<file path="config.mk">
export PLATFORM = asap7
export DESIGN_NAME = hc05_responder
export DESIGN_NICKNAME = d
export VERILOG_FILES = /design/src/rtl/hc05_responder.sv
export SDC_FILE = /design/constraint.sdc
export NUM_CORES = 1
export LEC_CHECK = 0
export BUFFER_PORTS_ARGS = -buffer_cell BUFx2_ASAP7_75t_R
export CAP_MARGIN = 10
export CORE_ASPECT_RATIO = 0.5
export CORE_MARGIN = 3
export CORE_UTILIZATION = 32
export CORNER = BC
export CTS_BUF_LIST = BUFx8_ASAP7_75t_R
export DETAILED_ROUTE_END_ITERATION = 16
export GPL_TIMING_DRIVEN = 0
export PLACE_DENSITY = 0.55
export SYNTH_ARGS = -nofsm -noshare
export SYNTH_HDL_FRONTEND = slang
export SYNTH_SLANG_ARGS = --single-unit
</file>
<file path="constraint.sdc">
# times in ps, capacitances in fF
create_clock -name clock -period 450 [get_ports clock]
set_input_delay 0 -clock clock [delete_from_list [all_inputs] [get_ports clock]]
set_output_delay 0 -clock clock [all_outputs]
set_load 5 [all_outputs]
</file>
<file path="src/rtl/hc05_responder.sv">
// Serial-side model of an HC-05 module: an 8N1 receiver and transmitter, plus a control FSM.
// In AT mode it answers CR-LF command lines with OK or ERROR; in data mode it connects and echoes bytes.
module hc05_responder #(
    parameter logic [15:0] CONNECT_DELAY = 16'd1000,
    parameter int          LINE_MAX      = 16
) (
    input  logic       clock,
    input  logic       reset,
    input  logic [9:0] cycles_per_databit,
    input  logic       enable_in,
    input  logic       at_mode,
    input  logic       rx_line,
    output logic       tx_line,
    output logic       state_out,
    output logic [7:0] rx_byte,
    output logic       rx_byte_valid,
    output logic       frame_error,
    output logic       overrun,
    output logic       tx_busy
);
    localparam int IDX_W = $clog2(LINE_MAX);
    localparam int CNT_W = $clog2(LINE_MAX + 1);
    localparam logic [CNT_W-1:0] LINE_FULL = CNT_W'(LINE_MAX);
    localparam logic [7:0] CHAR_CR = 8'h0D;
    localparam logic [7:0] CHAR_LF = 8'h0A;

    // ------------------------------------------------------------------ RX
    typedef enum logic [1:0] {RX_IDLE, RX_START, RX_DATA, RX_STOP} rx_state_t;

    rx_state_t  rx_state;
    logic       rx_meta, rx_sync, rx_prev;
    logic [9:0] rx_cpd, rx_cnt;
    logic [2:0] rx_bit;
    logic [7:0] rx_shift;
    logic       rx_bit_end;

    assign rx_bit_end = (rx_cnt == rx_cpd - 10'd1);

    always_ff @(posedge clock or posedge reset) begin
        if (reset) begin
            rx_state      <= RX_IDLE;
            rx_meta       <= 1'b1;
            rx_sync       <= 1'b1;
            rx_prev       <= 1'b1;
            rx_cpd        <= 10'd0;
            rx_cnt        <= 10'd0;
            rx_bit        <= 3'd0;
            rx_shift      <= 8'h00;
            rx_byte       <= 8'h00;
            rx_byte_valid <= 1'b0;
            frame_error   <= 1'b0;
        end else begin
            rx_meta       <= rx_line;
            rx_sync       <= rx_meta;
            rx_prev       <= rx_sync;
            rx_byte_valid <= 1'b0;
            frame_error   <= 1'b0;
            case (rx_state)
                RX_IDLE: begin
                    if (rx_prev && !rx_sync) begin
                        rx_state <= RX_START;
                        rx_cpd   <= cycles_per_databit;
                        rx_cnt   <= 10'd0;
                    end
                end
                RX_START: begin
                    // Mid-start re-check: a line that is high again was only a glitch.
                    if (rx_cnt == {1'b0, rx_cpd[9:1]} - 10'd1) begin
                        rx_cnt   <= 10'd0;
                        rx_bit   <= 3'd0;
                        rx_state <= rx_sync ? RX_IDLE : RX_DATA;
                    end else begin
                        rx_cnt <= rx_cnt + 10'd1;
                    end
                end
                RX_DATA: begin
                    if (rx_bit_end) begin
                        rx_cnt   <= 10'd0;
                        rx_shift <= {rx_sync, rx_shift[7:1]};
                        if (rx_bit == 3'd7) rx_state <= RX_STOP;
                        else                rx_bit   <= rx_bit + 3'd1;
                    end else begin
                        rx_cnt <= rx_cnt + 10'd1;
                    end
                end
                RX_STOP: begin
                    if (rx_bit_end) begin
                        rx_cnt   <= 10'd0;
                        rx_state <= RX_IDLE;
                        if (rx_sync) begin
                            rx_byte       <= rx_shift;
                            rx_byte_valid <= 1'b1;
                        end else begin
                            frame_error <= 1'b1;
                        end
                    end else begin
                        rx_cnt <= rx_cnt + 10'd1;
                    end
                end
                default: rx_state <= RX_IDLE;
            endcase
        end
    end

    // ------------------------------------------------------------------ TX
    logic [9:0] tx_cpd, tx_cnt;
    logic [3:0] tx_bit;
    logic [8:0] tx_shift;
    logic       tx_last, tx_free, tx_load;
    logic [7:0] tx_data;

    // A frame may be loaded in the final stop-bit cycle, so frames run back to back.
    assign tx_last = tx_busy && (tx_cnt == tx_cpd - 10'd1) && (tx_bit == 4'd9);
    assign tx_free = !tx_busy || tx_last;

    always_ff @(posedge clock or posedge reset) begin
        if (reset) begin
            tx_line  <= 1'b1;
            tx_busy  <= 1'b0;
            tx_cpd   <= 10'd0;
            tx_cnt   <= 10'd0;
            tx_bit   <= 4'd0;
            tx_shift <= 9'h1FF;
        end else if (tx_load) begin
            tx_line  <= 1'b0;
            tx_busy  <= 1'b1;
            tx_cpd   <= cycles_per_databit;
            tx_cnt   <= 10'd0;
            tx_bit   <= 4'd0;
            tx_shift <= {1'b1, tx_data};
        end else if (tx_busy) begin
            if (tx_cnt == tx_cpd - 10'd1) begin
                tx_cnt <= 10'd0;
                if (tx_bit == 4'd9) begin
                    tx_busy <= 1'b0;
                end else begin
                    tx_line  <= tx_shift[0];
                    tx_shift <= {1'b1, tx_shift[8:1]};
                    tx_bit   <= tx_bit + 4'd1;
                end
            end else begin
                tx_cnt <= tx_cnt + 10'd1;
            end
        end
    end

    // ------------------------------------------------------------- control
    typedef enum logic [2:0] {
        CTL_DISABLED, CTL_AT_COLLECT, CTL_AT_RESPOND, CTL_CONNECTING, CTL_CONNECTED
    } ctl_state_t;

    ctl_state_t       ctl_state;
    logic [7:0]       line_buf [LINE_MAX];
    logic [CNT_W-1:0] line_cnt;
    logic             ovf, cr_seen, resp_ok, line_ok;
    logic [2:0]       resp_idx, resp_len;
    logic [15:0]      conn_cnt;
    logic [7:0]       pend_data;
    logic             pend_valid;
    logic             lf_done;

    function automatic logic [7:0] resp_rom(input logic ok, input logic [2:0] idx);
        case ({ok, idx})
            4'b1_000: resp_rom = 8'h4F;
            4'b1_001: resp_rom = 8'h4B;
            4'b1_010: resp_rom = 8'h0D;
            4'b1_011: resp_rom = 8'h0A;
            4'b0_000: resp_rom = 8'h45;
            4'b0_001: resp_rom = 8'h52;
            4'b0_010: resp_rom = 8'h52;
            4'b0_011: resp_rom = 8'h4F;
            4'b0_100: resp_rom = 8'h52;
            4'b0_101: resp_rom = 8'h0D;
            4'b0_110: resp_rom = 8'h0A;
            default:  resp_rom = 8'h00;
        endcase
    endfunction

    assign line_ok  = !ovf && (line_cnt >= CNT_W'(2)) &&
                      (line_buf[0] == 8'h41) && (line_buf[1] == 8'h54);
    assign resp_len = resp_ok ? 3'd4 : 3'd7;
    assign lf_done  = rx_byte_valid && (rx_byte == CHAR_LF) && cr_seen;

    always_comb begin
        tx_load = 1'b0;
        tx_data = 8'h00;
        case (ctl_state)
            CTL_AT_COLLECT: begin
                if (lf_done && tx_free) begin
                    tx_load = 1'b1;
                    tx_data = resp_rom(line_ok, 3'd0);
                end
            end
            CTL_AT_RESPOND: begin
                if (resp_idx != resp_len && tx_free) begin
                    tx_load = 1'b1;
                    tx_data = resp_rom(resp_ok, resp_idx);
                end
            end
            CTL_CONNECTED: begin
                if (tx_free && pend_valid) begin
                    tx_load = 1'b1;
                    tx_data = pend_data;
                end else if (tx_free && rx_byte_valid) begin
                    tx_load = 1'b1;
                    tx_data = rx_byte;
                end
            end
            default: ;
        endcase
        if (!enable_in) tx_load = 1'b0;
    end

    always_ff @(posedge clock or posedge reset) begin
        if (reset) begin
            ctl_state  <= CTL_DISABLED;
            for (int i = 0; i < LINE_MAX; i++) line_buf[i] <= 8'h00;
            line_cnt   <= '0;
            ovf        <= 1'b0;
            cr_seen    <= 1'b0;
            resp_ok    <= 1'b0;
            resp_idx   <= 3'd0;
            conn_cnt   <= 16'd0;
            pend_data  <= 8'h00;
            pend_valid <= 1'b0;
            state_out  <= 1'b0;
            overrun    <= 1'b0;
        end else begin
            overrun <= 1'b0;
            if (!enable_in || ctl_state == CTL_DISABLED) begin
                line_cnt   <= '0;
                ovf        <= 1'b0;
                cr_seen    <= 1'b0;
                resp_idx   <= 3'd0;
                conn_cnt   <= 16'd0;
                pend_valid <= 1'b0;
                state_out  <= 1'b0;
                if (!enable_in)   ctl_state <= CTL_DISABLED;
                else if (at_mode) ctl_state <= CTL_AT_COLLECT;
                else              ctl_state <= CTL_CONNECTING;
            end else begin
                case (ctl_state)
                    CTL_AT_COLLECT: begin
                        if (rx_byte_valid) begin
                            if (rx_byte == CHAR_CR) begin
                                cr_seen <= 1'b1;
                            end else begin
                                cr_seen <= 1'b0;
                                if (rx_byte == CHAR_LF) begin
                                    if (cr_seen) begin
                                        ctl_state <= CTL_AT_RESPOND;
                                        resp_ok   <= line_ok;
                                        resp_idx  <= tx_free ? 3'd1 : 3'd0;
                                    end
                                end else if (line_cnt < LINE_FULL) begin
                                    line_buf[line_cnt[IDX_W-1:0]] <= rx_byte;
                                    line_cnt <= line_cnt + CNT_W'(1);
                                end else begin
                                    ovf <= 1'b1;
                                end
                            end
                        end
                    end
                    CTL_AT_RESPOND: begin
                        if (tx_load) begin
                            resp_idx <= resp_idx + 3'd1;
                        end else if (resp_idx == resp_len && tx_last) begin
                            ctl_state <= CTL_AT_COLLECT;
                            line_cnt  <= '0;
                            ovf       <= 1'b0;
                            cr_seen   <= 1'b0;
                        end
                    end
                    CTL_CONNECTING: begin
                        if (conn_cnt == CONNECT_DELAY - 16'd1) begin
                            ctl_state <= CTL_CONNECTED;
                            state_out <= 1'b1;
                        end else begin
                            conn_cnt <= conn_cnt + 16'd1;
                        end
                    end
                    CTL_CONNECTED: begin
                        // When TX frees as a byte arrives, pending goes out and the new byte takes its place.
                        if (rx_byte_valid) begin
                            if (tx_free) begin
                                if (pend_valid) pend_data <= rx_byte;
                            end else if (!pend_valid) begin
                                pend_data  <= rx_byte;
                                pend_valid <= 1'b1;
                            end else begin
                                overrun <= 1'b1;
                            end
                        end else if (pend_valid && tx_free) begin
                            pend_valid <= 1'b0;
                        end
                    end
                    default: ctl_state <= CTL_DISABLED;
                endcase
            end
        end
    end
endmodule

</file>
<file path="asap7_excerpts/config.mk">
# Some lines of asap7/config.mk
# The design's config.mk overrides what is set with ?=.
export DONT_USE_CELLS          = *x1p*_ASAP7* *xp*_ASAP7*
export DONT_USE_CELLS          += SDF* ICG*
export MIN_ROUTING_LAYER       ?= M2
export MIN_CLK_ROUTING_LAYER   ?= M4
export MAX_ROUTING_LAYER       ?= M7
</file>
<file path="asap7_excerpts/tech.lef">
# Some lines of asap7/lef/asap7_tech_1x_201209.lef
LAYER M2
  TYPE ROUTING ;
  DIRECTION HORIZONTAL ;
  WIDTH 0.018 ;
  PITCH 0.045 0.036 ;
END M2
LAYER M3
  TYPE ROUTING ;
  DIRECTION VERTICAL ;
  PITCH 0.036 ;
  WIDTH 0.018 ;
END M3
LAYER M4
  TYPE ROUTING ;
  DIRECTION HORIZONTAL ;
  PITCH 0.048 ;
  WIDTH 0.024 ;
END M4
LAYER M5
  TYPE ROUTING ;
  DIRECTION VERTICAL ;
  PITCH 0.048 ;
  WIDTH 0.024 ;
END M5
LAYER M6
  TYPE ROUTING ;
  DIRECTION HORIZONTAL ;
  PITCH 0.064 ;
  WIDTH 0.032 ;
END M6
LAYER M7
  TYPE ROUTING ;
  DIRECTION VERTICAL ;
  PITCH 0.064 ;
  WIDTH 0.032 ;
  TYPE ROUTING ;
  DIRECTION VERTICAL ;
END M7
# Some lines of asap7/lef/asap7sc7p5t_28_R_1x_220121a.lef
SITE asap7sc7p5t
  CLASS CORE ;
  SIZE 0.054 BY 0.270 ;
END asap7sc7p5t
</file>
<file path="asap7_excerpts/setRC.tcl">
# Some lines of asap7/setRC.tcl
# Resistance in kohm and capacitance in fF, per um of wire. Final timing uses extracted values instead.
set_layer_rc -layer M2 -resistance 4.62311E-02 -capacitance 1.84542E-01
set_layer_rc -layer M3 -resistance 3.63251E-02 -capacitance 1.53955E-01
set_layer_rc -layer M4 -resistance 2.03083E-02 -capacitance 1.89434E-01
set_layer_rc -layer M5 -resistance 1.93005E-02 -capacitance 1.71593E-01
set_layer_rc -layer M6 -resistance 1.18619E-02 -capacitance 1.76146E-01
set_layer_rc -layer M7 -resistance 1.25311E-02 -capacitance 1.47030E-01
set_wire_rc -signal -resistance 3.23151E-02 -capacitance 1.73323E-01
set_wire_rc -clock -resistance 5.13971E-02 -capacitance 1.44549E-01
</file>
<file path="asap7_excerpts/cells.lib">
/* Parts of the Liberty data used for synthesis and timing (excerpt, values as in the source). It
   holds, for a selection of cell families, the type with the most total area after synthesis of the
   first run. It also covers part of the worst setup path after synthesis of the first run. Delay
   tables are given for some arcs of that path. Of an arc's conditions, only those that set its
   delay on the path are kept. Units and nominal conditions, the same in each file, are given once.
   Other cells, attributes and tables are omitted. */
/* asap7/lib/NLDM/asap7sc7p5t_INVBUF_RVT_FF_nldm_220122.lib.gz */
library (asap7sc7p5t_INVBUF_RVT_FF_nldm_211120) {
  delay_model : table_lookup;
  capacitive_load_unit (1,ff);
  leakage_power_unit : "1pW";
  time_unit : "1ps";
  voltage_unit : "1V";
  nom_temperature : 0;
  nom_voltage : 0.77;
  operating_conditions (PVT_0P77V_0C) {
    process : 1;
    temperature : 0;
    voltage : 0.77;
  }
  lu_table_template (delay_template_7x7_x1) {
    variable_1 : input_net_transition;
    variable_2 : total_output_net_capacitance;
  }
  cell (BUFx3_ASAP7_75t_R) {
    area : 0.08748;
    pin (Y) {
      direction : output;
      function : "A";
      timing () {
        related_pin : "A";
        timing_sense : positive_unate;
        timing_type : combinational;
        cell_rise (delay_template_7x7_x1) {
          index_1 ("5, 10, 20, 40, 80, 160, 320");
          index_2 ("1.44, 2.88, 5.76, 11.52, 23.04, 46.08, 92.16");
          values ( \
            "11.5991, 13.2707, 16.1685, 21.4832, 31.7658, 52.1587, 92.8633", \
            "13.1278, 14.7776, 17.6644, 22.9715, 33.2555, 53.6453, 94.3518", \
            "15.8255, 17.495, 20.3944, 25.6585, 35.9459, 56.3511, 97.0527", \
            "19.397, 21.1285, 24.0605, 29.4169, 39.6587, 60.0748, 100.767", \
            "24.01, 25.8579, 28.8689, 34.2457, 44.549, 64.9698, 105.804", \
            "29.7434, 31.8028, 35.0564, 40.4207, 50.6544, 71.1613, 111.883", \
            "36.184, 38.5544, 42.1955, 48.0169, 58.3653, 78.6883, 119.356" \
          );
        }
      }
    }
    pin (A) {
      direction : input;
      capacitance : 0.693513;
      rise_capacitance : 0.693366;
      fall_capacitance : 0.693513;
    }
  }
}
/* asap7/lib/NLDM/asap7sc7p5t_OA_RVT_FF_nldm_211120.lib.gz */
library (asap7sc7p5t_OA_RVT_FF_nldm_211120) {
  lu_table_template (delay_template_7x7_x1) {
    variable_1 : input_net_transition;
    variable_2 : total_output_net_capacitance;
  }
  cell (OA211x2_ASAP7_75t_R) {
    area : 0.11664;
    pin (Y) {
      direction : output;
      function : "(A1 * B * C) + (A2 * B * C)";
      timing () {
        related_pin : "B";
        timing_sense : positive_unate;
        timing_type : combinational;
        when : "(A1 * A2 * C)";
        cell_fall (delay_template_7x7_x1) {
          index_1 ("5, 10, 20, 40, 80, 160, 320");
          index_2 ("1.44, 2.88, 5.76, 11.52, 23.04, 46.08, 92.16");
          values ( \
            "25.5709, 28.4498, 33.0229, 40.6906, 54.6497, 81.6411, 135.344", \
            "27.1545, 30.0301, 34.6137, 42.2793, 56.2518, 83.2508, 136.919", \
            "30.2822, 33.1619, 37.7473, 45.4664, 59.4371, 86.4662, 140.152", \
            "37.2423, 40.0897, 44.6696, 52.339, 66.1468, 93.1346, 146.809", \
            "48.6831, 51.7503, 56.5542, 64.3494, 78.3568, 105.297, 158.872", \
            "65.2794, 68.6959, 73.9071, 82.1731, 96.3258, 123.216, 176.919", \
            "90.0987, 93.9446, 99.7867, 108.586, 123.282, 150.49, 204.032" \
          );
        }
      }
    }
    pin (A1) {
      direction : input;
      capacitance : 0.541166;
      rise_capacitance : 0.536639;
      fall_capacitance : 0.541166;
    }
    pin (A2) {
      direction : input;
      capacitance : 0.570419;
      rise_capacitance : 0.570067;
      fall_capacitance : 0.570419;
    }
    pin (B) {
      direction : input;
      capacitance : 0.437017;
      rise_capacitance : 0.437017;
      fall_capacitance : 0.430291;
    }
    pin (C) {
      direction : input;
      capacitance : 0.447261;
      rise_capacitance : 0.447261;
      fall_capacitance : 0.439142;
    }
  }
  cell (OA21x2_ASAP7_75t_R) {
    area : 0.10206;
    leakage_power () {
      value : 118.393;
    }
    pin (Y) {
      direction : output;
      function : "(A1 * B) + (A2 * B)";
    }
    pin (A1) {
      direction : input;
      capacitance : 0.618357;
      rise_capacitance : 0.61012;
      fall_capacitance : 0.618357;
    }
    pin (A2) {
      direction : input;
      capacitance : 0.64849;
      rise_capacitance : 0.64849;
      fall_capacitance : 0.648421;
    }
    pin (B) {
      direction : input;
      capacitance : 0.636321;
      rise_capacitance : 0.636321;
      fall_capacitance : 0.629252;
    }
  }
}
/* asap7/lib/NLDM/asap7sc7p5t_SIMPLE_RVT_FF_nldm_211120.lib.gz */
library (asap7sc7p5t_SIMPLE_RVT_FF_nldm_250407) {
  lu_table_template (delay_template_7x7) {
    variable_1 : input_net_transition;
    variable_2 : total_output_net_capacitance;
  }
  cell (AND3x1_ASAP7_75t_R) {
    area : 0.08748;
    cell_leakage_power : 64.4823;
    leakage_power () {
      value : 64.4823;
    }
    pin (Y) {
      direction : output;
      function : "(A * B * C)";
      timing () {
        related_pin : "B";
        timing_sense : positive_unate;
        timing_type : combinational;
        cell_rise (delay_template_7x7) {
          index_1 ("5, 10, 20, 40, 80, 160, 320");
          index_2 ("0.72, 1.44, 2.88, 5.76, 11.52, 23.04, 46.08");
          values ( \
            "16.7725, 19.377, 23.8259, 31.8249, 47.072, 77.2787, 137.556", \
            "17.7186, 20.3156, 24.7689, 32.771, 48.0234, 78.2219, 138.515", \
            "19.5793, 22.1907, 26.653, 34.652, 49.9277, 80.1295, 140.418", \
            "22.2795, 24.9614, 29.5257, 37.6974, 53.023, 83.2383, 143.532", \
            "26.2325, 28.9676, 33.5729, 41.7565, 57.2065, 87.5833, 147.897", \
            "31.7725, 34.6854, 39.4779, 47.7063, 63.1082, 93.4879, 153.993", \
            "39.2848, 42.629, 47.7858, 56.3258, 71.9671, 102.407, 162.912" \
          );
        }
      }
    }
    pin (A) {
      direction : input;
      capacitance : 0.653322;
      rise_capacitance : 0.652422;
      fall_capacitance : 0.653322;
    }
    pin (B) {
      direction : input;
      capacitance : 0.612447;
      rise_capacitance : 0.612447;
      fall_capacitance : 0.601276;
    }
    pin (C) {
      direction : input;
      capacitance : 0.645417;
      rise_capacitance : 0.645417;
      fall_capacitance : 0.633478;
    }
  }
  cell (NAND2x1_ASAP7_75t_R) {
    area : 0.08748;
    cell_leakage_power : 73.0228;
    leakage_power () {
      value : 73.0228;
    }
    pin (Y) {
      direction : output;
      function : "(!A) + (!B)";
    }
    pin (A) {
      direction : input;
      capacitance : 1.07898;
      rise_capacitance : 1.07898;
      fall_capacitance : 1.04531;
    }
    pin (B) {
      direction : input;
      capacitance : 1.08055;
      rise_capacitance : 1.07894;
      fall_capacitance : 1.08055;
    }
  }
}
/* asap7/lib/NLDM/asap7sc7p5t_SEQ_RVT_FF_nldm_220123.lib */
library (asap7sc7p5t_SEQ_RVT_FF_nldm_220123) {
  cell (DFFASRHQNx1_ASAP7_75t_R) {
    area : 0.37908;
    leakage_power () {
      value : 190.671;
    }
    pin (QN) {
      direction : output;
      function : "IQN";
    }
    pin (CLK) {
      direction : input;
      capacitance : 0.503152;
      rise_capacitance : 0.503152;
      fall_capacitance : 0.502958;
    }
    pin (D) {
      direction : input;
      capacitance : 0.623429;
      rise_capacitance : 0.623429;
      fall_capacitance : 0.620511;
    }
    pin (RESETN) {
      direction : input;
      capacitance : 0.802909;
      rise_capacitance : 0.802909;
      fall_capacitance : 0.800303;
    }
    pin (SETN) {
      direction : input;
      capacitance : 1.16446;
      rise_capacitance : 1.16211;
      fall_capacitance : 1.16446;
    }
    ff (IQN,IQNN) {
      clear : "!SETN";
      clocked_on : "CLK";
      next_state : "!D";
      preset : "!RESETN";
    }
  }
}
</file>
Yosys cells after proc, flatten, opt, wreduce, memory -nomap -nowiden
Memory sizes are Yosys's and may differ from the RTL's.
Cells that the tools add are included.
W data, S select, Z words.
{ "totals": {"romBits": 96, "mem_count": 1, "reg_bits": 250, "input_bits": 15, "output_inout_bits": 14} }
{ "memory_table": {"columns": ["name", "depth", "word_bits", "read_ports", "rd_clocked_by_memory_dff", "write_ports", "line", "text"], "rows": [
  ["(no name shown)", 16, 6, 1, 0, 0, "163", "case ({ok, idx})"]
]} }
{ "op_classes": {"add_sub_neg": 10, "muxes": 114, "n_bitwise": 5, "n_reduce_logical": 48, "magnitude_cmp": 4, "eq_ne": 42} }
{ "op_table": {"columns": ["operator", "n"], "rows": [
  ["$bwmux W128", 1],
  ["$mux W8", 8],
  ["$mux W10", 6],
  ["$mux W3", 17],
  ["$mux W16", 3],
  ["$mux W1", 43],
  ["$mux W9", 4],
  ["$mux W5", 7],
  ["$ne A3 B3 Y1 const B", 11],
  ["$demux W8 S4", 1],
  ["$eq A10 B10 Y1", 3],
  ["$pmux W10 S3", 1],
  ["$pmux W8 S3", 1],
  ["$add A10 B1 Y10 const B", 2],
  ["$ne A2 B2 Y1 const B", 10],
  ["$sub A10 B1 Y10 const B", 2],
  ["$mux W2", 9],
  ["$reduce_and A6 Y1", 3],
  ["$add A16 B1 Y16 const B", 1],
  ["$eq A16 B10 Y1 const B", 1],
  ["$eq A8 B4 Y1 const B", 2],
  ["$eq A8 B7 Y1 const B", 2],
  ["$mux W4", 4],
  ["$pmux W8 S2", 1],
  ["other kinds (40)", 80]
]} }

Logic depth before layout (Yosys ltp)
Gate-level depths: netlist of the first run.
{ "depth": {"word_depth": 13, "mapped_depth": 12, "ltp_nobuf": 8} }

Worst setup path after synthesis of the first run
OpenSTA, ideal clock, no wires.
{ "synth_timing": {"path_kind": "reg-to-reg", "start": "register tx_cpd[1]", "end": "register tx_cnt[2]", "stages_incl_launch_ff": 10, "n_path_buf": 1, "required_ps": 435.3, "path_slack_ps": 174.3, "setup_ps": 14.7, "synth_period_minus_slack_ps": 275.7, "arrival_time_ps": 261.0, "cell_sequence": "DFFASRHQNx1 AND4x2 AND3x1 XNOR2x2 OA211x2 AO21x2 NAND2x2 BUFx3 AO22x1 AO21x1"} }
{ "synth_between": {"elab_chain_len": 11} }
{ "synth_rtl": {"columns": ["element", "line", "text"], "rows": [
  ["start, declared", "106", "logic [9:0] tx_cpd, tx_cnt;"],
  ["start signal, assigned", "127", "tx_cpd <= cycles_per_databit;"],
  ["$sub A10 B1 Y10 (*)", "113, 132", null],
  ["$eq A10 B10 Y1 (*)", "113, 132", null],
  ["$logic_and A1 B1 Y1 (2 in a row)", "113", "assign tx_last = tx_busy && (tx_cnt == tx_cpd - 10'd1) && (tx_bit == 4'd9);"],
  ["$logic_or A1 B1 Y1", "114", "assign tx_free = !tx_busy || tx_last;"],
  ["$logic_and A1 B1 Y1", "204", "end else if (tx_free && rx_byte_valid) begin"],
  ["$mux W1", "204", null],
  ["$mux W1", "201", "if (tx_free && pend_valid) begin"],
  ["$pmux W1 S3", "187", "case (ctl_state)"],
  ["$mux W1", "211", "if (!enable_in) tx_load = 1'b0;"],
  ["$mux W10 / $reduce_bool A2 Y1 (equally long branches)", null, null],
  ["end signal, assigned", "142", "tx_cnt <= tx_cnt + 10'd1;"],
  ["end, declared", "106", null]
]} }
Every way passes the cells marked *; elsewhere a longest branch is shown, timed or not. The select of a mux whose other input is x is not followed.
A chain may end at the register's enable or synchronous reset.

Worst setup path in the final report of the first run
{ "layout_timing": {"start": "register tx_cpd[1]", "end": "register tx_cpd[8]"} }
{ "layout_between": {"elab_chain_len": 10} }
{ "layout_rtl": {"columns": ["element", "line"], "rows": [
  ["$sub A10 B1 Y10 (*)", "113"],
  ["$eq A10 B10 Y1 (*)", "113"],
  ["$logic_and A1 B1 Y1 (*) (2 in a row)", "113"],
  ["$logic_or A1 B1 Y1 (*)", "114"],
  ["$logic_and A1 B1 Y1", "204"],
  ["$mux W1", "204"],
  ["$mux W1", "201"],
  ["$pmux W1 S3 (*)", "187"],
  ["$mux W1 (*)", "211"]
]} }
Every way passes the cells marked *; elsewhere a longest branch is shown, timed or not.

Use of the excerpt's cells after synthesis of the first run
{ "synth_cells_by_type": {"columns": ["cell_type", "n", "area_um2"], "rows": [
  ["DFFASRHQNx1", 137, 51.934],
  ["NAND2x1", 89, 7.786],
  ["AND3x1", 81, 7.086],
  ["OA21x2", 64, 6.532],
  ["OA211x2", 12, 1.400],
  ["BUFx3", 1, 0.087],
  ["other types (41)", 433, 43.682],
  ["all cells", 817, 118.506]
]} }

Cell delays on the worst setup path before layout of the first run
OpenSTA, ideal clock, no wires.
{ "synth_path_start": {"path_kind": "reg-to-reg", "launch_clk_at_ps": 0.0} }
{ "synth_path_arcs": {"columns": ["cell_type", "pins", "edge_in_out", "input_transition_ps", "output_load_fF", "arc_delay_ps", "out_arrival_ps"], "rows": [
  ["DFFASRHQNx1", "CLK -> QN", "rise -> rise", 0.0, 4.52, 50.3, 50.3],
  ["AND4x2", "B -> Y", "rise -> rise", 36.8, 4.35, 37.2, 87.5],
  ["AND3x1", "B -> Y", "rise -> rise", 21.3, 1.08, 21.1, 108.6],
  ["XNOR2x2", "A -> Y", "rise -> fall", 11.7, 1.48, 26.3, 134.9],
  ["OA211x2", "B -> Y", "fall -> fall", 8.7, 3.12, 30.0, 164.9],
  ["AO21x2", "A1 -> Y", "fall -> fall", 15.5, 5.13, 26.3, 191.2],
  ["NAND2x2", "A -> Y", "fall -> rise", 17.0, 4.01, 15.3, 206.5],
  ["BUFx3", "A -> Y", "rise -> rise", 18.9, 7.62, 21.8, 228.3],
  ["AO22x1", "A2 -> Y", "rise -> rise", 18.5, 0.63, 19.6, 247.9],
  ["AO21x1", "A2 -> Y", "rise -> rise", 8.8, 0.62, 13.1, 261.0]
]} }
{ "synth_capture": {"arrival_time_ps": 261.0, "required_ps": 435.3, "path_slack_ps": 174.3} }

==> results of run 1 <==
worst min path at each step:
stage                     startpoint        end  slack (ps)  cells after the start
5_1_grt        cycles_per_databit[8]  rx_cpd[8]           2                      5
2_1_floorplan                rx_line    rx_meta         -10                      0
4_1_cts        cycles_per_databit[8]  rx_cpd[8]           1                      5
6_report       cycles_per_databit[9]  rx_cpd[9]           4                      5
3_3_place_gp                 rx_line    rx_meta           1                      1
3_5_place_dp                 rx_line    rx_meta           1                      1
cell usage after synthesis (all sizes together), types with 3 or more instances:
library cell	instances	share of area, %
OAI22	10	1.2
AO32	6	0.60
XOR2	22	3.0
NOR2	18	1.3
NAND2	91	6.8
AND3	81	6.0
OR3	34	2.5
OR4	10	0.87
OR5	7	0.69
OAI21	26	2.6
AOI21	24	2.4
AO21	45	3.3
NAND3	5	0.68
AND4	20	1.7
OA211	12	1.2
AND5	10	1.1
XNOR2	23	3.1
DFFASRHQN	137	44
OA21	64	5.5
INV	71	2.6
OR2	18	1.3
AO22	3	0.33
AO221	5	0.64
BUF	38	3.0
AND2	26	2.0
metrics by stage:
step	cell area (um2)	setup TNS, ps
global placement	130	-392
global route	140	0
finish	140	0
floorplan	124	0
detailed placement	131	0
CTS	140	0
metal layers:
metal / track usage, % / part of all wire (%)
M2: 10.4 / 41
M3: 9.44 / 51
M4: 1.27 / 5.6
M5: 1.21 / 2.5
M6: 0 / 0
M7: 0 / 0
flip-flops by register name, summed over array words and instances, names as in the netlist, 4 cells and up:
name       cells
tx_cnt        10
rx_byte        8
rx_cnt        10
line_cnt       5
tx_cpd        10
pend_data      8
rx_cpd        10
conn_cnt      16
line_buf      16
rx_shift       8
tx_shift       8
tx_bit         4
worst reg2reg max path, stage delays in order (launching register included):
cell and delay [ps]:
DFFASRHQNx1 57, AND4x2 40, AND3x1 23, XNOR2x2 27, OA211x2 31, AO21x2 29, NAND2x2 18, BUFx2 30
OA21x2 22, BUFx2 12
cell type report:
cell class                 instances  share of cell area (%)
tap                              123                    2.57
clock buffer                      20                    2.51
clock inverter                    12                   0.647
buffer                            38                    2.51
tie                              137                    4.29
sequential                       137                    37.2
timing repair buffer              92                    5.16
inverter                          71                    2.27
multi-input combinational        570                    42.9
repair_timing:
action                                  4_1_cts  5_1_grt
endpoints found under the hold margin        74        0
hold buffers                                 62        0
endpoints found under the setup margin        0        0
where the power goes:
group,switching (W),internal [W],leakage (nW)
Combinational,0.000280,0.000266,59.3
Sequential,0.0000469,0.000384,15.3
Clock,0.000191,0.000213,3.66
cells by family (layout without fill, tap and decap cells):
group	Yosys count	in the layout	synth area share [%]
AOI/OAI and AO/OA	205	205	19.3
xor gates and xnor gates	45	45	6.13
buffers and inverters	109	233	5.60
DFF	137	137	43.8
other	1	137	0.0369
and+or+nand+nor	320	320	25.1
==> run_results.csv, run 1 <==
group,metric,value,unit
sta,setup_ws,146,ps
die,die-width,33.2,um
sta,max_freq,3.29,GHz
logic_synthesis,synth.avg_cell_area,0.145,um2
drt,wire_per_inst,2.06,um
die,num_io_pins,29,
die,fp.dieH,19.6,um
cells_and_area,nNetsFinal,1079,
critical_path,timing.rr.start,"tx_cpd[1]",
global_route,grt_pass1_vias,7880,
cells_and_area,multi_input_area,59.9,um2
critical_path,critPathBufInv,2,
outcome,status,"finished, final reports clean",
run,max_cap_violations,0,
critical_path,path_cells,"AND4x2 > AND3x1 > XNOR2x2 > OA211x2 > AO21x2 > NAND2x2 > BUFx2 > OA21x2 > BUFx2",
drt,detail-route-antenna-nets,0,
cells_and_area,syn_to_final_growth,17.9,%
logic_synthesis,syn_inst,817,
drt,via_per_inst,6.92,
critical_path,critPathLaunch,"tx_cpd[1]",
critical_path,cp_num_cells,9,
sta,finalMaxSlewViolations,0,
sta,holdWs,3.95,ps
drt,wl_m3,1.26,mm
cts,h-tree-depth,4,
power,p_per_area,9890,nW/um2
drt,firstDrtPassIters,4,
global_route,track_usage,4.61,%
critical_path,crit_fanout,10,
critical_path,slowest_stage,"DFFASRHQNx1",
critical_path,r2r_cells,9,
cells_and_area,seq_area,51.9,um2
die,initial_core_util,33.0,%
power,peakVddDrop,2830,uV
power,p_total,0.00138,W
logic_synthesis,synth.distinct_cells,47,
cells_and_area,post-route-util,38.9,%
critical_path,cp-end-kind,"register",
critical_path,critical_path_required,486,ps
cts,cts_tree,"built",
logic_synthesis,seq_area_frac_synth,43.8,%
critical_path,criticalPathCategory,"reg2reg",
critical_path,crit_family,"compound AO/OA/AOI/OAI gates",
sta,hold_viol,0,
critical_path,endpoint,"tx_cpd[8]",
logic_synthesis,yosysWarnings,1,
cts,clock_latency,51,ps
drt,m4WireLength,138,um
placement,place_congestion,0.542,
sta,period_share,67.6,%
placement,dp_slack,156,ps
cts,cts_setup_buffers,0,
sta,finClkSkew,6.17,ps
critical_path,cp_common_cell,"BUFx2",
placement,dpl.cell_count,1106,
worst_hold_path,hp-class,"in2reg",
logic_synthesis,synth_seq_cells,137,
critical_path,r2r_end,"tx_cpd[8]",
cts,cts_buffer_depth,2,
critical_path,crit_arrival,340,ps
cells_and_area,diodes,0,
power,leakage,78.2,nW
cells_and_area,fin_cells,1200,
sta,setup_viol,0,
logic_synthesis,ys.flop_type,"DFFASRHQNx1",
cells_and_area,drive_gt1_share,31.6,%
drt,drt-m2-wl,1.01,mm
drt,vias,8308,
drt,routed_wl,2.47,mm
sta,rsz0062_at_grt,"no",
logic_synthesis,syn-cell-area,119,um2
cts,cts_root_buf,"BUFx8",
cts,clkTransAtPathRegs,14,ps
placement,place_hpwl,1.79,mm
critical_path,start_kind,"register",
sta,maxSlewHeadroom,75.0,%
cts,clock_sinks,137,
global_route,grt_pass1_wl,3.99,mm
cells_and_area,most-common-layout-cells,"DFFASRHQNx1, TIEHIx1, BUFx2",
logic_synthesis,ys_async_sr_fraction,100,%
drt,drc,0,
global_route,gr-total-overflow,0,
cts,ctsResizeCount,0,
die,fp.coreArea,359,um2
critical_path,rrSetupSlack,146,ps
die,die_area,651,um2
cells_and_area,n_fill_cell,1813,
drt,drt_first_iter_violations,173,
cts,numCtsBuffers,17,
critical_path,cpPeakStageDelay,57,ps
placement,port_buffers,28,
sta,tightestPinTransition,80.0,ps
global_route,grt_max_degree,57,
die,num_rows,49,
sta,fin_crit,304,ps
(Power assumes the default switching activity.)
==> run 2, diff against run 1 <==
Settings changed: ABC_AREA set to 1.
Clock period 450 ps to 310 ps, I/O delays scaled along.
==> run 2 against run 1 <==
  * Critical path type unchanged
  * Die area rose by 6.3%
  * Setup slack worse by 170 ps
  * Combinational power increased by 70%
  * Utilization rose by 2.0 points
  * Largest cell class unchanged
  * Clock-buffer cell count rose by 1
  * Clock power grew 49%
  * Synthesized cell count up 18%
  * Fmax fell by 9.7%
  * Non-clock buffer count up 42
  * The flow now finishes with violations (negative setup slack)
==> run_results.csv, run 2 <==
group,metric,value,unit
critical_path,cp_common_cell,"BUFx6f",
cells_and_area,diodes,0,
die,fp.coreArea,390,um2
critical_path,rrSetupSlack,-27,ps
critical_path,start_kind,"register",
logic_synthesis,syn-cell-area,128,um2
sta,fin_crit,337,ps
logic_synthesis,synth.top_cells.by_area,"DFFASRHQNx1, NOR2x1, NAND2x1, XOR2x2, INVx1",
drt,drt-m2-wl,1.07,mm
critical_path,crit_fanout,5,
die,num_rows,51,
cts,h-tree-depth,4,
logic_synthesis,synth.avg_cell_area,0.133,um2
cells_and_area,syn_to_final_growth,23.9,%
logic_synthesis,syn_inst,967,
cells_and_area,final_common_cell,"INVx1",
cells_and_area,drive_gt1_share,29.9,%
worst_hold_path,worstHoldPathCells,4,
cells_and_area,nNetsFinal,1280,
critical_path,slowest_stage,"DFFASRHQNx1",
sta,setup_ws,-26.8,ps
critical_path,cp-end-kind,"register",
logic_synthesis,ys_async_sr_fraction,100,%
power,p_total,0.00217,W
placement,place_hpwl,1.88,mm
global_route,gr-total-overflow,0,
sta,hold_viol,0,
critical_path,r2r_end,"pend_data[4]",
critical_path,critPathBufInv,7,
sta,tightestPinTransition,92.8,ps
sta,rsz0062_at_grt,"yes",
logic_synthesis,synthTopCellsByCount,"INVx1, DFFASRHQNx1, NOR2x1",
outcome,violations,"negative setup slack",
die,die-width,34.3,um
critical_path,r2r_cells,19,
drt,wire_per_inst,1.85,um
cts,cts_root_buf,"BUFx8",
critical_path,cpPeakStageDelay,42,ps
cts,cts_buffer_depth,2,
drt,via_per_inst,6.37,
drt,firstDrtPassIters,3,
logic_synthesis,seq_area_frac_synth,40.4,%
outcome,status,"finished with violations",
die,fp.dieH,20.2,um
placement,port_buffers,27,
cts,numCtsBuffers,17,
drt,vias,8950,
sta,setup_viol,50,
critical_path,critical_path_required,345,ps
logic_synthesis,synth_top_area_share,40.4,%
cells_and_area,post-route-util,40.8,%
cts,clock_sinks,137,
cts,clock_latency,51,ps
sta,finClkSkew,5.47,ps
worst_hold_path,hp-class,"in2reg",
run,max_cap_violations,0,
drt,route.top_layer_used,"M5",
drt,drt_first_iter_violations,139,
die,num_io_pins,29,
logic_synthesis,ys.flop_type,"DFFASRHQNx1",
power,leakage,95.6,nW
logic_synthesis,yosysTopAreaCell,"DFFASRHQNx1",
die,die_area,692,um2
placement,place_congestion,0.547,
critical_path,path_cells,"BUFx6f > NAND2x2 > NOR2x2 > NAND2x2 > BUFx3 > INVx1 > OAI21x1 > NAND2x1 > NOR2x1 > NAND2x1 > OAI21x1 > BUFx3 > BUFx6f > BUFx6f > NOR2x2 > OA211x2 > BUFx6f > NOR2x1 > AO21x1",
global_route,grt_max_degree,49,
power,p_per_area,13600,nW/um2
global_route,grt_pass1_vias,8575,
worst_hold_path,worstHoldStart,"enable_in",
logic_synthesis,yosysWarnings,1,
worst_hold_path,holdPathEnd,"ctl_state[2]",
drt,routed_wl,2.60,mm
die,initial_core_util,33.0,%
logic_synthesis,synth.distinct_cells,38,
global_route,grt_pass1_wl,4.17,mm
drt,wl_m3,1.33,mm
critical_path,timing.rr.start,"tx_cpd[1]",
sta,max_freq,2.97,GHz
sta,period_share,109,%
drt,detail-route-antenna-nets,0,
critical_path,crit_arrival,371,ps
global_route,track_usage,4.56,%
critical_path,crit_family,"buffers and inverters",
drt,drc,0,
cts,clkTransAtPathRegs,13,ps
sta,finalMaxSlewViolations,0,
cells_and_area,most-common-layout-cells,"INVx1, DFFASRHQNx1, TIEHIx1",
placement,dp_slack,-52.9,ps
sta,holdWs,1.43,ps
critical_path,criticalPathCategory,"reg2reg",
power,peakVddDrop,4720,uV
drt,m4WireLength,134,um
logic_synthesis,synth_seq_cells,137,
logic_synthesis,yosysMostFrequentCell,"INVx1",
sta,maxSlewHeadroom,71.0,%
cells_and_area,reg_top3,"conn_cnt x16, line_buf x16",
cts,cts_tree,"built",
[run 2: how the worst max path moves through the flow]
stage                     startpoint            to  slack, ps  cells after the start
after floorplan            tx_cpd[0]  pend_data[0]        -20                     16
after global placement     tx_cpd[0]   line_cnt[2]        -50                     16
after detailed placement   tx_cpd[0]   line_cnt[2]        -53                     16
after CTS                  tx_cpd[0]  pend_data[5]        -23                     19
after global routing       tx_cpd[1]  pend_data[1]        -39                     20
final                      tx_cpd[1]  pend_data[4]        -27                     19
[run 2: worst register-to-register path, stage delays in order (launching register included)]
cell	delay, ps
DFFASRHQNx1	42
BUFx6f	17
NAND2x2	16
NOR2x2	19
NAND2x2	17
BUFx3	16
INVx1	9
OAI21x1	12
NAND2x1	8
NOR2x1	12
NAND2x1	9
OAI21x1	21
BUFx3	21
BUFx6f	13
BUFx6f	12
NOR2x2	5
OA211x2	34
BUFx6f	21
NOR2x1	8
AO21x1	12
[run 2: logic make-up (layout without fill, tap and decap cells)]
logic type	after synthesis	after routing	synth area share (%)
AND/OR/NAND/NOR	370	371	27.2
AO/OA/AOI/OAI	216	216	17.8
flip-flops	137	137	40.4
buffers and inverters	190	363	7.81
XOR/XNOR	53	53	6.62
other	1	137	0.0341
[run 2: repair_timing]
action                                  CTS  global route
gates resized for setup                  26            34
endpoints found under the setup margin   80            66
pin swaps                                30            25
setup buffers                            45            16
endpoints found under the hold margin   122             0
hold buffers                             53             0
gates cloned                              4             0
[run 2: per-stage QoR]
| step | cell area (um2) | TNS [ps] | instances |
|---|---|---|---|
| after floorplan | 135 | -524 | 1103 |
| after global placement | 141 | -2187 | 1258 |
| after global routing | 159 | -1499 | 1405 |
| final | 159 | -931 | 1405 |
| after detailed placement | 142 | -2374 | 1261 |
| after CTS | 156 | -769 | 1391 |
[run 2: area by class of cell]
type	instances	area [um2]
fill	1937	231
tap	128	3.73
timing repair buffer	147	14.3
clock inverter	10	0.816
multi-input combinational	640	68.8
tie	137	5.99
sequential	137	51.9
clock buffer	21	3.67
buffer	25	2.65
inverter	160	7.23
[run 2: report_power, final]
group          internal (W)  total (W)  switching, W
clock              0.000322   0.000601      0.000279
combinational      0.000452   0.000926      0.000474
sequential         0.000561   0.000639     0.0000788
total               0.00133    0.00217      0.000831
[run 2: routing by layer]
| layer | vias to the layer above | GRT usage (%) |
|---|---|---|
| M5 | 0 | 1.23 |
| M6 | 0 | 0 |
| M2 | 5068 | 9.98 |
| M3 | 266 | 9.56 |
| M4 | 52 | 1.23 |
| M7 | - | 0 |
| M1 | 3564 | - |
==> run 3, diff against run 2 <==
Settings changed: SKIP_CTS_REPAIR_TIMING set to 1.
==> run 3 against run 2 <==
  * The run still ends with negative setup slack unresolved
  * Clock power about the same
  * Cell count down 0.43%
  * First-iteration DRC count up 16%
  * Via count down 0.34%
  * Fmax is 0.85% lower
  * Setup slack lost 2.9 ps
  * Sequential power is essentially flat
  * Wire length fell by 1.4%
==> run_results.csv, run 3 (synthesized netlist as in run 2, its figures left out) <==
group,metric,value,unit
global_route,grt_max_degree,49,
power,p_per_area,14000,nW/um2
critical_path,cp-end-kind,"register",
drt,vias,8920,
placement,place_congestion,0.547,
critical_path,cpPeakStageDelay,51,ps
cells_and_area,n_fill_cell,1957,
global_route,grtUsagem3,9.09,%
critical_path,start_kind,"register",
worst_hold_path,hp-class,"in2reg",
die,fp.dieH,20.2,um
drt,via_per_inst,6.38,
global_route,gr-total-overflow,0,
sta,period_share,110,%
sta,setup_ws,-29.6,ps
cts,numCtsBuffers,17,
global_route,m4_usage,1.32,%
sta,fin_crit,340,ps
outcome,status,"finished with violations",
placement,placedInstanceArea,142,um2
cts,cts_root_buf,"BUFx8",
die,num_rows,51,
die,fp.coreArea,390,um2
cts,clock_latency,51,ps
cells_and_area,seq_area,51.9,um2
cells_and_area,syn_to_final_growth,22.0,%
placement,place_hpwl,1.88,mm
cts,cts_buffer_depth,2,
cts,clock_sinks,137,
drt,detail-route-antenna-nets,0,
critical_path,critical_path_required,344,ps
global_route,grt_busiest_layer,"M2",
cts,cts_tree,"built",
drt,wire_per_inst,1.83,um
cells_and_area,drive_gt1_share,28.7,%
critical_path,path_cells,"NAND2x2 > NOR2x2 > NAND2x2 > XNOR2x2 > NOR2x1 > NAND2x1 > NOR2x1 > NAND2x1 > OAI21x1 > BUFx6f > BUFx6f > NOR2x2 > OA211x2 > BUFx6f > BUFx12f > NOR2x2 > AO21x2",
die,num_io_pins,29,
die,die_area,692,um2
cells_and_area,most-common-layout-cells,"INVx1, DFFASRHQNx1, TIEHIx1",
cts,h-tree-depth,4,
cells_and_area,multi_input_area,67.8,um2
drt,drt_first_iter_violations,161,
sta,maxSlewHeadroom,74.2,%
critical_path,criticalPathCategory,"reg2reg",
sta,tightestPinTransition,82.5,ps
sta,max_freq,2.94,GHz
drt,drc,0,
cells_and_area,post-route-util,40.2,%
power,peakVddDrop,4720,uV
sta,fin_tns_setup,-1093,ps
cts,clkTransAtPathRegs,13,ps
drt,firstDrtPassIters,3,
global_route,grt_pass1_wl,3.98,mm
die,die-width,34.3,um
drt,routed_wl,2.57,mm
sta,rsz0062_at_grt,"yes",
sta,finClkSkew,5.18,ps
critical_path,crit_arrival,374,ps
sta,finalMaxSlewViolations,0,
cells_and_area,reg_top3,"conn_cnt x16, line_buf x16",
cells_and_area,nNetsFinal,1274,
sta,hold_viol,0,
placement,port_buffers,27,
sta,setup_viol,50,
global_route,grt_pass1_vias,8068,
outcome,violations,"negative setup slack",
critical_path,slowest_stage,"DFFASRHQNx1",
global_route,grt_use_m2,9.53,%
cells_and_area,final_common_cell,"INVx1",
cells_and_area,diodes,0,
cells_and_area,finalInstanceArea,157,um2
critical_path,crit_fanout,7,
run,max_cap_violations,0,
global_route,track_usage,4.36,%
die,initial_core_util,33.0,%
power,leakage,91.0,nW
run 3: changes by cell type in the layout (fill, tap and decap cells not counted), sizes merged:
cell	before	now
AND2	43	42
BUF	193	188
run 3: critical path, delay by kind of cell, from the launching register on:
kind                   cells  cell delay [ps]
flip-flops                 1               51
AND/OR/NAND/NOR            9              109
AO/OA/AOI/OAI              3               63
XOR/XNOR                   1               29
buffers and inverters      4               65
run 3: routing by layer:
metal / routed length [um] / up-vias
M1: - / 3552
M2: 1060 / 5039
M3: 1310 / 279
M4: 128 / 50
M5: 65 / 0
M6: 0 / 0
M7: 0 / -
run 3: per-stage QoR:
step,total power (W),instances,hold slack (ps),worst slack (ps)
3_3_place_gp,0.00148,1258,1.13,-50.0
3_5_place_dp,0.00149,1261,1.24,-52.9
2_1_floorplan,0.00141,1103,-9.97,-20.4
5_1_grt,0.00227,1399,1.23,-39.2
6_report,0.00219,1399,2.85,-29.6
4_1_cts,0.00209,1292,-55.3,-57.9
run 3: final cells by class:
cell class / count / area share [%]
buffer: 26 / 1.91
clock buffer: 21 / 2.35
clock inverter: 10 / 0.521
inverter: 160 / 4.60
multi-input combinational: 639 / 43.3
sequential: 137 / 33.2
tap: 128 / 2.38
tie: 137 / 3.83
timing repair buffer: 141 / 7.95
run 3: worst paths after layout:
check	from	end	slack [ps]	depth (start not counted)
max	tx_cpd[2]	pend_data[7]	-30	17
min	enable_in	ctl_state[2]	3	4
max reg2reg	tx_cpd[2]	pend_data[7]	-30	17
min reg2reg	rx_meta	rx_sync	31	1
max in group asynchronous	reset	tx_line	226	7
min in group asynchronous	reset	rx_shift[2]	5	6
run 3: where the power goes:
part | total (W) | switching, W | internal [W]
clock network | 0.000600 | 0.000278 | 0.000322
logic | 0.000947 | 0.000478 | 0.000469
registers | 0.000640 | 0.0000793 | 0.000561
